## src/rtl/req_gnt_pkg.sv

```systemverilog
// rtl/req_gnt_pkg.sv - shared types and helpers for the req/gnt delay generator
// Purpose: pipe entry type and count-width helper.
// Contents:
//   RG_ID_W     default request/grant ID width
//   rg_entry_t  one pipe stage: {vld, id}
//   rg_cnt_w()  width needed to count 0..max_out
package req_gnt_pkg;

  localparam int RG_ID_W = 4;

  typedef struct packed {
    logic               vld;
    logic [RG_ID_W-1:0] id;
  } rg_entry_t;

  function automatic int rg_cnt_w(input int max_out);
    return (max_out < 1) ? 1 : $clog2(max_out + 1);
  endfunction

endpackage

```

## src/rtl/rg_delay_pipe.sv

```systemverilog
// rtl/rg_delay_pipe.sv - fixed-latency shift register of rg_entry_t
// Purpose: delays each entry by exactly DEPTH clocks, never reordering.
// Ports:
//   clk      in   clock, posedge
//   rst_n    in   async active-low reset, clears every stage
//   i_entry  in   entry loaded into stage 0 every edge
//   o_entry  out  registered content of the last stage
module rg_delay_pipe
  import req_gnt_pkg::*;
#(
  parameter int DEPTH = 3
) (
  input  logic      clk,
  input  logic      rst_n,
  input  rg_entry_t i_entry,
  output rg_entry_t o_entry
);

  rg_entry_t r_stage [DEPTH];

  always_ff @(posedge clk or negedge rst_n) begin
    if (!rst_n) begin
      for (int i = 0; i < DEPTH; i++) begin
        r_stage[i] <= '0;
      end
    end else begin
      r_stage[0] <= i_entry;
      for (int i = 1; i < DEPTH; i++) begin
        r_stage[i] <= r_stage[i-1];
      end
    end
  end

  assign o_entry = r_stage[DEPTH-1];

endmodule

```

## src/rtl/req_gnt_delay_gen.sv

```systemverilog
// rtl/req_gnt_delay_gen.sv - fixed-latency grant generator with intake throttling
// Purpose: each accepted request returns a one-cycle grant GNT_DELAY clocks
//   later carrying the request ID; in-flight count is limited to MAX_OUT and
//   rejected requests are counted in a saturating counter.
// Ports:
//   clk          in   clock, posedge
//   rst_n        in   async active-low reset
//   req          in   request, sampled at posedge clk
//   req_id       in   ID qualified by req
//   req_rdy      out  combinational: a req this cycle is accepted
//   gnt          out  registered grant pulse
//   gnt_id       out  ID of the granted request, 0 when gnt=0
//   outstanding  out  number of in-flight requests
//   drop_cnt     out  saturating count of rejected requests
//   busy         out  outstanding != 0
// Build option: define RGD_SVA_EN to embed protocol assertions.
module req_gnt_delay_gen
  import req_gnt_pkg::*;
#(
  parameter int GNT_DELAY = 3,
  parameter int MAX_OUT   = 3,
  parameter int ID_W      = RG_ID_W,
  parameter int DROP_W    = 8
) (
  input  logic                          clk,
  input  logic                          rst_n,
  input  logic                          req,
  input  logic [ID_W-1:0]               req_id,
  output logic                          req_rdy,
  output logic                          gnt,
  output logic [ID_W-1:0]               gnt_id,
  output logic [rg_cnt_w(MAX_OUT)-1:0]  outstanding,
  output logic [DROP_W-1:0]             drop_cnt,
  output logic                          busy
);

  localparam int CNT_W = rg_cnt_w(MAX_OUT);
  // With as many slots as pipe stages the pipe itself is the limit, so
  // intake can never be blocked.
  localparam bit NEVER_FULL = (MAX_OUT >= GNT_DELAY);

  rg_entry_t          w_in_entry;
  rg_entry_t          w_out_entry;
  logic               w_retire;
  logic               w_accept;
  logic               w_drop;
  logic [CNT_W-1:0]   r_outstanding;
  logic [DROP_W-1:0]  r_drop_cnt;

  assign w_retire = w_out_entry.vld;

  // A retiring grant frees its slot in the same cycle it leaves.
  generate
    if (NEVER_FULL) begin : g_rdy_const
      assign req_rdy = 1'b1;
    end else begin : g_rdy_limit
      assign req_rdy = (r_outstanding < CNT_W'(MAX_OUT)) || w_retire;
    end
  endgenerate

  assign w_accept = req && req_rdy;
  assign w_drop   = req && !req_rdy;

  // Unaccepted cycles push an empty bubble; the ID is not stored.
  assign w_in_entry.vld = w_accept;
  assign w_in_entry.id  = w_accept ? req_id : '0;

  rg_delay_pipe #(
    .DEPTH (GNT_DELAY)
  ) u_pipe (
    .clk     (clk),
    .rst_n   (rst_n),
    .i_entry (w_in_entry),
    .o_entry (w_out_entry)
  );

  always_ff @(posedge clk or negedge rst_n) begin
    if (!rst_n) begin
      r_outstanding <= '0;
      r_drop_cnt    <= '0;
    end else begin
      case ({w_accept, w_retire})
        2'b10:   r_outstanding <= r_outstanding + 1'b1;
        2'b01:   r_outstanding <= r_outstanding - 1'b1;
        default: r_outstanding <= r_outstanding;
      endcase
      if (w_drop && (r_drop_cnt != '1)) begin
        r_drop_cnt <= r_drop_cnt + 1'b1;
      end
    end
  end

  assign gnt         = w_out_entry.vld;
  assign gnt_id      = w_out_entry.id;
  assign outstanding = r_outstanding;
  assign drop_cnt    = r_drop_cnt;
  assign busy        = (r_outstanding != '0);

`ifdef RGD_SVA_EN
  property p_accept_gets_gnt;
    @(posedge clk) disable iff (!rst_n)
      (req && req_rdy) |-> ##GNT_DELAY (gnt && gnt_id == $past(req_id, GNT_DELAY));
  endproperty

  property p_gnt_has_accept;
    @(posedge clk) disable iff (!rst_n)
      gnt |-> $past(req && req_rdy, GNT_DELAY);
  endproperty

  property p_outstanding_limit;
    @(posedge clk) disable iff (!rst_n)
      outstanding <= CNT_W'(MAX_OUT);
  endproperty

  a_accept_gets_gnt: assert property (p_accept_gets_gnt)
    else $error("accepted request did not receive its grant");
  a_gnt_has_accept: assert property (p_gnt_has_accept)
    else $error("grant without a matching accepted request");
  a_outstanding_limit: assert property (p_outstanding_limit)
    else $error("outstanding exceeds MAX_OUT");
`endif

endmodule

```

## config.mk

```make
export PLATFORM = asap7
export DESIGN_NAME = req_gnt_delay_gen
export DESIGN_NICKNAME = d
export VERILOG_FILES = /design/src/rtl/req_gnt_pkg.sv /design/src/rtl/rg_delay_pipe.sv /design/src/rtl/req_gnt_delay_gen.sv
export SDC_FILE = /design/constraint.sdc
export NUM_CORES = 1
export LEC_CHECK = 0
export BUFFER_PORTS_ARGS = -buffer_cell BUFx2_ASAP7_75t_R
export CAP_MARGIN = 20
export CORE_ASPECT_RATIO = 0.75
export CORE_MARGIN = 1.5
export CORE_UTILIZATION = 45
export CORNER = BC
export DETAILED_ROUTE_END_ITERATION = 7
export PLACE_DENSITY_LB_ADDON = 0.1
export SLEW_MARGIN = 15
export SYNTH_ARGS = -nofsm -noshare
export SYNTH_HDL_FRONTEND = slang
export SYNTH_SLANG_ARGS = --single-unit
```

## constraint.sdc

```tcl
# times in ps, capacitances in fF
create_clock -name clk -period 140 [get_ports clk]
set_input_delay 14 -clock clk [delete_from_list [all_inputs] [get_ports clk]]
set_output_delay 14 -clock clk [all_outputs]
set_load 0.5 [all_outputs]
```

==> results of run 1 <==
## cells by family (layout without fill, tap and decap cells)
family / after synthesis / in the layout
buffers and inverters: 33 / 48
AOI/OAI and AO/OA: 1 / 1
and+or+nand+nor: 10 / 10
other: 2 / 26
DFF: 17 / 17
xor gates and xnor gates: 2 / 2
## worst register-to-register path, stage by stage, from the launching register on
cell and delay, ps:
DFFASRHQNx1 54, OA211x2 29, INVx1 7, AND4x2 25
## state kept, by name, summed over array words and instances (netlist names)
signal and cells:
u_pipe.r_stage 10, u_pipe.o_entry 5, outstanding 2
## cell usage in the layout, fill, tap and decap left out
| cell type | instances |
|---|---|
| BUFx2 | 26 |
| INVx1 | 19 |
| TIEHIx1 | 18 |
| DFFASRHQNx1 | 17 |
| TIELOx1 | 8 |
| AND2x2 | 5 |
| XNOR2x2 | 2 |
| OR4x1 | 2 |
| BUFx3 | 2 |
| NAND2x1 | 1 |
| OR3x1 | 1 |
| OA211x2 | 1 |
| AND4x2 | 1 |
| BUFx12 | 1 |
## final timing paths
kind	startpoint	endpoint	cells past startpoint
max	outstanding[0]$_DFFE_PN0P_	busy	3
min	req_id[0]	u_pipe.r_stage[10]$_DFF_PN0_	3
max reg2reg	u_pipe.o_entry[4]$_DFF_PN0_	outstanding[1]$_DFFE_PN0P_	3
min reg2reg	u_pipe.r_stage[13]$_DFF_PN0_	u_pipe.r_stage[8]$_DFF_PN0_	1
max in group asynchronous	rst_n	u_pipe.r_stage[14]$_DFF_PN0_	3
min in group asynchronous	rst_n	u_pipe.o_entry[3]$_DFF_PN0_	3
## layout make-up
type                            instances  area (sq um)  area share (%)
Timing Repair Buffer                   25          1.85            14.4
Tap cell                               28         0.816            6.33
Sequential cell                        17          6.44            49.9
Clock buffer                            4         0.452            3.50
Multi-Input combinational cell         13          1.37            10.6
Tie cell                               26          1.14            8.81
Inverter                               19         0.831            6.44
## stage by stage
step	power [W]	cells	hold slack [ps]	setup WS (ps)
after detailed placement	0.000293	119	20.6	16.5
final	0.000426	132	2.07	4.82
after floorplan	0.000251	89	-2.90	8.05
after CTS	0.000429	131	1.11	3.85
after global placement	0.000292	119	20.6	18.9
after global routing	0.000443	132	0.178	0.107
## per-layer routing
metal  part of all wire [%]  track usage (%)
M2                       33             5.22
M3                       41             5.20
M4                       18             3.66
M5                      6.8             1.63
M6                        0                0
M7                        0                0
## what timing repair did
action	in CTS	in global routing
resized for setup	0	0
endpoints found under the setup margin	0	0
hold buffers	8	1
hold endpoints to repair	22	1
## power by group through the flow
stage / logic [W] / clock network [W] / registers (W)
2_1_floorplan: 0.0000653 / 0 / 0.000186
3_3_place_gp: 0.000116 / 0 / 0.000175
3_5_place_dp: 0.000117 / 0 / 0.000175
4_1_cts: 0.000122 / 0.000135 / 0.000171
5_1_grt: 0.000129 / 0.000142 / 0.000172
6_report: 0.000122 / 0.000132 / 0.000171
==> metrics.txt, run 1 <==
min-delay worst type=in2reg; total core area=about 20 sq um; r2r setup slk=roughly 15 ps; clock skew=2.13 ps; Gate power share=28.7%; DP Area=between 10 and 15 sq um; HPWL after DPL=about 100 microns; Reg clk slew, reported paths=between 20 and 25 ps; routability cong.=between 0.4 and 0.5; Worst Path Buf+Inv=2; Core Rows=14; xor/xnor share of the synthesized area=3.26%; largest net degree at the start of global routing=18; Synth area leaders=DFFASRHQNx1 (66%), BUFx2 (9.6%), INVx1 (8.5%), AND2x2 (4.5%), XNOR2x2 (3.3%); Compound-Gate Fraction of Synth Area=under 10%; critical path arrival=about 120 ps; Seq pwr share=between 40 and 50%; top-count cell post-synth=INVx1; P per Cell Area=around 33000 nW/um^2; Detailed Route Iter0 Violations=3; largest family of logic cells by synthesized area=buffers and inverters; CP required=between 100 and 150 ps; clock share of power=31.1%; Final Setup Violations=0; Num CTS Buffers=3; Setup CP Type=reg2out; Slew @ Worst Pin=approximately 54 ps; async set-reset flop share out of synthesis=100%; I/O pin cnt=24; Synth warnings=1; cell internal pwr=around 0.00031 W; die height=around 7 microns; VDD IR max=approximately 9.3 mV; vias in the first global route=about 500; Post-synth top flop=DFFASRHQNx1; relative slew slack=around 83%; area delta synth->final=31.3%; ANT cells=0; CTS tree=built; Worst path slowest cell=DFFASRHQNx1; Clock Latency Late Sink=~32 ps; area share of the largest cell type after synthesis=roughly two thirds; cell accounting for the most synthesized area=DFFASRHQNx1; Max Freq=~7.4 GHz; Final Instance Area=12.9 sq um; Cell variety after synth=13; clock sink count=17; register area share after synthesis=between 60% and 70%; slowest stage delay, CP=45 ps; sw frac=approximately 27%; port bufs=14; ratio of cells with drive above 1 in the final layout=between 30% and 40%; Net Sw Power=around 0.00012 W; Synth Cell Area=around 10 sq um; deepest clock path buffer count=2; wire length on M3=between 50 and 60 microns; drt first pass iters=2; Setup TNS Final=0 ps; routed vias/inst=about 4.1; Chip Width=8.40 microns; # Post-CTS Setup Buffers=0; drt wl/cell=around 1.0 microns; fin crit share=between 90% and 100%; worst-path fanout max=5; Final Slew Violations=0; syn avg cell area=~0.15 sq um; Min Clock Period, post-route=135 ps; RSZ-0062 raised after global routing=no; first-pass GRT wire length=220 microns; Routed M2 length=around 44 microns; Mapped Cells=65; DRC=0; M4 WL=~24 microns; Die ar.=between 50 and 60 sq um; CP endpoint kind=output port; post-synthesis adder-cell area fraction=0%; Yosys reg bits=17; CP cell instances=BUFx3, NAND2x1, BUFx2; vias=540; Total Wirelength=133 microns; Layout Utilization=a little under two thirds; Final nets=roughly 110; Root Driver=BUFx2; status=complete, no violations; CP startpoint kind=flip-flop; Final Hold Viols=0; H-tree Lvls=1; GR Overflow Total=0; Post-synth top cells=INVx1 (19), DFFASRHQNx1 (17), BUFx2 (13); # fillers=121; max-cap violations=0; gr usage total=3.12%; CP delay by family, top=flip-flops; Post-DRT Antenna Nets=0; simple-gate area share of the yosys netlist=roughly a tenth; initial core utilization=48.6%; Leakage Power=~5.1 nW
Power figures use the tool's default switching activity.
==> run 2, diff against run 1 <==
--- a/config.mk
+++ b/config.mk
@@ -7,9 +7,11 @@
 export LEC_CHECK = 0
 export BUFFER_PORTS_ARGS = -buffer_cell BUFx2_ASAP7_75t_R
 export CAP_MARGIN = 20
+export CELL_PAD_IN_SITES_DETAIL_PLACEMENT = 1
+export CELL_PAD_IN_SITES_GLOBAL_PLACEMENT = 2
 export CORE_ASPECT_RATIO = 0.75
 export CORE_MARGIN = 1.5
-export CORE_UTILIZATION = 45
+export CORE_UTILIZATION = 32
 export CORNER = BC
 export DETAILED_ROUTE_END_ITERATION = 7
 export PLACE_DENSITY_LB_ADDON = 0.1
==> constraint.sdc (replaced) <==
# times in ps, capacitances in fF
create_clock -name clk -period 130 [get_ports clk]
set_input_delay 13 -clock clk [delete_from_list [all_inputs] [get_ports clk]]
set_output_delay 13 -clock clk [all_outputs]
set_load 0.5 [all_outputs]
==> run 2 against run 1 <==
The flow now finishes with violations (setup timing). Sequential power rose by 12%. Die area rose by 24%. Sequential cell count did not move. Sequential share of layout area fell by 1.0 points. Design area rose by 2.1%. Core utilization fell by 19 points. Wire length rose by 1.5%. Via count rose by 0.19%. Clock power fell by 26%. First-iteration DRC count fell by 67%.
==> metrics.txt, run 2 (synthesis gave the netlist of run 1 again) <==
status=finished with violations; failing checks=setup timing; DRC=0 (unchanged); DP Worst Slack=1.59 ps (-14.9 ps); hold slack final=1.48 ps (-0.588 ps); routability cong.=0.472 (-3.4%); clock sink count=17 (unchanged); Reg clk slew, reported paths=20 ps (about the same); reg2reg start=outstanding[0]$_DFFE_PN0P_; P per Cell Area=33500 nW/um^2 (+1.5%); worst reg2reg path depth=4 (+1); relative slew slack=83.4% (+0.16 points); Final Setup Violations=2 (+2); critical path arrival=121 ps (about the same); fin crit share=103%; die height=7.80 microns (+11%); Max Freq=around 7.5 GHz; Leakage Power=5.15 nW (+1.8%); Clock Latency Late Sink=32 ps (about the same); port bufs=14 (unchanged); total core area=29.2 sq um (+45%); vias in the first global route=547 (+7.0%); CP endpoint kind=output port; worst min-delay path startpoint=req_id[1]; max-cap violations=0 (unchanged); drt wl/cell=0.964 microns (-4.3%); deepest clock path buffer count=2 (unchanged); Min Clock Period, post-route=approximately 130 ps; worst-path fanout max=3 (-2); CTS tree=built; HPWL after DPL=110 microns (+5.1%); CP startpoint kind=flip-flop; largest net degree at the start of global routing=18 (unchanged); CP required=117 ps (-9 ps); GR Overflow Total=0 (unchanged); Largest Register=u_pipe.r_stage; r2r setup slk=-2 ps (-17 ps); Final Hold Viols=0 (unchanged); Core Rows=17 (+3); commonest non-fill, non-tap cell in the layout=BUFx2; area delta synth->final=34.1%; vias=541 (+0.19%); drt first pass iters=2 (unchanged); Detailed Route Iter0 Violations=1 (-2); Root Driver=BUFx2; clock skew=2.12 ps (-0.0126 ps); Slew @ Worst Pin=53.1 ps (-0.511 ps); ANT cells=0 (unchanged); initial core utilization=33.6% (-15 points); VDD IR max=4.79 mV (-49%); Worst R2R End=outstanding[1]$_DFFE_PN0P_; post-route setup slack=-3.89 ps (-8.70 ps); Final Slew Violations=0 (unchanged); most frequent cells in the layout=BUFx2 (22), INVx1 (18), TIEHIx1 (18), DFFASRHQNx1 (17), BUFx3 (9); Post-DRT Antenna Nets=0 (unchanged); Hold EP=u_pipe.r_stage[11]$_DFF_PN0_; min-delay worst type=in2reg; Die ar.=73.3 sq um (+24%); gr usage total=2.48% (-0.64 points); ratio of cells with drive above 1 in the final layout=38.7% (+2.1 points); first-pass GRT wire length=230 microns (+4.5%); Setup CP Type=reg2out; Chip Width=9.40 microns (+12%); I/O pin cnt=24 (unchanged); CP startpoint=outstanding[0]$_DFFE_PN0P_; H-tree Lvls=1 (unchanged); RSZ-0062 raised after global routing=yes; Total Wirelength=135 microns (+1.5%); hold path depth=3 (unchanged); routed vias/inst=3.86 (-5.5%); Final nets=114 (+1.8%); Num CTS Buffers=3 (unchanged); max reg flops=10 (unchanged)
==> run 2: where the power goes <==
part / internal (W) / total, W / switching, W
registers: 0.000175 / 0.000192 / 0.0000171
clock network: 0.0000411 / 0.0000983 / 0.0000573
logic: 0.0000971 / 0.000151 / 0.0000543
total: 0.000313 / 0.000442 / 0.000129
==> run 2: how the worst max path moves through the flow <==
stage	end	cells after the start
floorplan	outstanding[1]$_DFFE_PN0P_	3
global placement	outstanding[1]$_DFFE_PN0P_	3
detailed placement	outstanding[1]$_DFFE_PN0P_	3
CTS	busy	3
global route	busy	3
finish	busy	3
==> run 2: cell type report <==
| class | instances | area (sq um) |
|---|---|---|
| Tap cell | 34 | 0.991 |
| Tie cell | 26 | 1.14 |
| Multi-Input combinational cell | 13 | 1.37 |
| Inverter | 19 | 0.846 |
| Clock buffer | 4 | 0.292 |
| Fill cell | 210 | 16.1 |
| Timing Repair Buffer | 27 | 2.10 |
| Sequential cell | 17 | 6.44 |
==> run 2: timing repair <==
item / 4_1_cts / 5_1_grt
resized for setup: 3 / 2
setup buffers: 2 / 1
pin swaps: 1 / 1
endpoints found under the setup margin: 2 / 5
hold buffers: 8 / 0
endpoints found under the hold margin: 22 / 0
==> run 2: layer usage <==
metal  vias up  wire length [microns]  GRT usage, %
M3          29                     56          4.29
M6           0                      0             0
M4          11                     18          2.68
M2         277                     52          4.45
M7           -                      0             0
M5           0                      7         0.956
M1         224                      -             -
==> run 2: stage by stage <==
step / total power [W] / cells / util, % / instance area [sq um] / TNS (ps)
2_1_floorplan: 0.000271 / 89 / - / 10.9 / 0
3_3_place_gp: 0.000314 / 125 / 40.9 / 12.0 / 0
3_5_place_dp: 0.000315 / 125 / 40.9 / 12.0 / 0
4_1_cts: 0.000443 / 139 / 44.7 / 13.1 / -8.52
5_1_grt: 0.000460 / 140 / 45.1 / 13.2 / -20.8
6_report: 0.000442 / 140 / 45.1 / 13.2 / -6.31
==> run 2: critical path, stage by stage, from the launching register on <==
cell         delay (ps)
DFFASRHQNx1          49
BUFx3                18
NAND2x1               9
BUFx3                13
==> run 3, diff against run 2 <==
--- a/config.mk
+++ b/config.mk
@@ -5,7 +5,7 @@
 export SDC_FILE = /design/constraint.sdc
 export NUM_CORES = 1
 export LEC_CHECK = 0
-export BUFFER_PORTS_ARGS = -buffer_cell BUFx2_ASAP7_75t_R
+export BUFFER_PORTS_ARGS = -buffer_cell BUFx3_ASAP7_75t_R
 export CAP_MARGIN = 20
 export CELL_PAD_IN_SITES_DETAIL_PLACEMENT = 1
 export CELL_PAD_IN_SITES_GLOBAL_PLACEMENT = 2
==> run 3 against run 2 <==
The flow still finishes with violations (setup timing). Via count grew 3.3%. Sequential cell count is the same. Wire length rose by 5.9%. Sequential power about the same. Critical endpoint unchanged. Largest power group unchanged. Highest routed layer unchanged.
==> metrics.txt, run 3 (synthesis gave the netlist of run 1 again) <==
cts repair resizes=0 (-3); max-cap violations=0 (unchanged); relative slew slack=83.0% (-0.41 points); Gate power share=33.7% (-0.6 points); CP startpoint kind=flip-flop; initial core utilization=33.6% (unchanged); Net Sw Power=0.000127 W (-1.5%); Die ar.=73.3 sq um (unchanged); hold path depth=3 (unchanged); worst min-delay path startpoint=req_id[0]; routability cong.=0.472 (about the same); Layout Utilization=46.0% (+0.90 points); Sequential cell area=6.44 sq um (unchanged); slowest stage delay, CP=45 ps (-4 ps); clock skew=1.98 ps (-0.141 ps); Pwr Total=0.000436 W (-1.3%); Hold EP=u_pipe.r_stage[10]$_DFF_PN0_; Final Slew Violations=0 (unchanged); P per Cell Area=32400 nW/um^2 (-3.2%); CP endpoint kind=output port; Worst Path Buf+Inv=2 (unchanged); total core area=29.2 sq um (unchanged); CP delay by family, top=flip-flops; failing checks=setup timing; ratio of cells with drive above 1 in the final layout=38.9% (+0.21 points); Final Setup Violations=1 (-1); gr usage total=2.65% (+0.17 points); Largest Register=u_pipe.r_stage; clock sink count=17 (unchanged); worst reg2reg path depth=3 (-1); largest net degree at the start of global routing=18 (unchanged); status=finished with violations; drt first pass iters=2 (unchanged); Routed M2 length=57 microns (+9.6%); VDD IR max=3.82 mV (-20%); Root Driver=BUFx2; vias in the first global route=554 (+1.3%); most used cell along the critical path=BUFx3; Placed Cells=125 (unchanged); vias=559 (+3.3%); Reg clk slew, reported paths=20 ps (about the same); min-delay worst type=in2reg; area delta synth->final=36.8%; Slew @ Worst Pin=54.4 ps (+1.32 ps); drt wl/cell=1.01 microns (+4.4%); Num CTS Buffers=3 (unchanged); most frequent cells in the layout=INVx1 (19), TIEHIx1 (18), BUFx3 (18), DFFASRHQNx1 (17), BUFx2 (15); post-route setup slack=-0.650 ps (+3.24 ps); HPWL after DPL=109 microns (-1.0%); die height=7.80 microns (unchanged); fin crit share=100% (-2.5 points); deepest clock path buffer count=2 (unchanged); clock share of power=22.8% (+0.5 points); port bufs=14 (unchanged); Post-DRT Antenna Nets=0 (unchanged); Setup CP Type=reg2out; Chip Width=9.40 microns (unchanged); Clock Latency Late Sink=32 ps (about the same); Final nets=116 (+1.8%); wire length on M3=57 microns (+1.8%); I/O pin cnt=24 (unchanged); commonest non-fill, non-tap cell in the layout=INVx1; sw frac=29.1% (-0.049 points); Total Wirelength=143 microns (+5.9%); Max Freq=7.65 GHz (+2.5%); GR Overflow Total=0 (unchanged); r2r setup slk=0.9 ps (+3 ps); H-tree Lvls=1 (unchanged); RSZ-0062 raised after global routing=yes; final instance count without filler cells=142 (+1.4%); reg2reg start=u_pipe.o_entry[4]$_DFF_PN0_; Leakage Power=5.42 nW (+5.3%); Detailed Route Iter0 Violations=20 (+19); CP required=117 ps (about the same); Worst path slowest cell=DFFASRHQNx1; Seq pwr share=43.5% (about the same); critical path arrival=118 ps (-3 ps); Final Hold Viols=0 (unchanged); max reg flops=10 (unchanged); M4 WL=17 microns (-5.6%); ANT cells=0 (unchanged); area of the multi-input gates=1.37 sq um (unchanged); hold slack final=0.906 ps (-0.570 ps); CP cell instances=BUFx3, NAND2x1, BUFx3; DRC=0 (unchanged); Worst R2R End=outstanding[0]$_DFFE_PN0P_; cell internal pwr=0.000309 W (-1.3%); Core Rows=17 (unchanged); routed vias/inst=3.94 (+1.9%); CTS tree=built; # fillers=204 (-2.9%); first-pass GRT wire length=240 microns (+4.3%); Min Clock Period, post-route=131 ps (-3.24 ps); worst-path fanout max=3 (unchanged)
## run 3: cell types whose count changed in the layout (fill, tap and decap cells not counted), sizes merged
cell and delta:
BUF +2
## run 3: power groups by stage
stage / logic (W) / registers [W] / clock network, W
2_1_floorplan: 0.0000704 / 0.000200 / 0
3_3_place_gp: 0.000129 / 0.000195 / 0
3_5_place_dp: 0.000129 / 0.000196 / 0
4_1_cts: 0.000147 / 0.000190 / 0.000103
5_1_grt: 0.000155 / 0.000191 / 0.000108
6_report: 0.000147 / 0.000190 / 0.0000994
## run 3: routing by layer
metal	up-vias	share of wire (%)	track usage (%)
M1	228	-	-
M2	293	40	4.80
M3	27	40	4.29
M4	11	12	2.79
M5	0	7.0	1.43
M6	0	0	0
M7	-	0	0
## run 3: layout make-up
type	count	area share, %
sequential	17	47.9
tie	26	8.46
inverter	19	6.18
tap	34	7.38
timing repair buffer	29	17.7
multi-input combinational	13	10.2
clock buffer	4	2.17
## run 3: worst max path at each step
stage | startpoint | end | slack [ps] | depth (start not counted)
2_1_floorplan | outstanding[0]$_DFFE_PN0P_ | outstanding[1]$_DFFE_PN0P_ | 2 | 3
3_3_place_gp | outstanding[1]$_DFFE_PN0P_ | outstanding[1]$_DFFE_PN0P_ | 4 | 3
3_5_place_dp | outstanding[1]$_DFFE_PN0P_ | outstanding[1]$_DFFE_PN0P_ | 2 | 3
4_1_cts | outstanding[0]$_DFFE_PN0P_ | busy | -2 | 3
5_1_grt | outstanding[0]$_DFFE_PN0P_ | busy | -6 | 3
6_report | outstanding[0]$_DFFE_PN0P_ | busy | -0.6 | 3
## run 3: stage by stage
| step | cell area (sq um) | worst slack, ps | TNS [ps] |
|---|---|---|---|
| after floorplan | 10.9 | 1.65 | 0 |
| after global placement | 12.2 | 3.78 | 0 |
| after detailed placement | 12.2 | 2.02 | 0 |
| after CTS | 13.4 | -1.91 | -2.83 |
| after global routing | 13.4 | -6.08 | -19.3 |
| final | 13.4 | -0.650 | -0.650 |
## run 3: worst register-to-register path, stage by stage, from the launching register on
cell,delay [ps]
DFFASRHQNx1,54
BUFx3,19
XNOR2x2,24
XNOR2x2,20
## run 3: what timing repair did
action	4_1_cts	5_1_grt
setup buffers	1	1
pin swaps	0	1
setup endpoints to repair	3	5
hold buffers	11	0
endpoints found under the hold margin	22	0
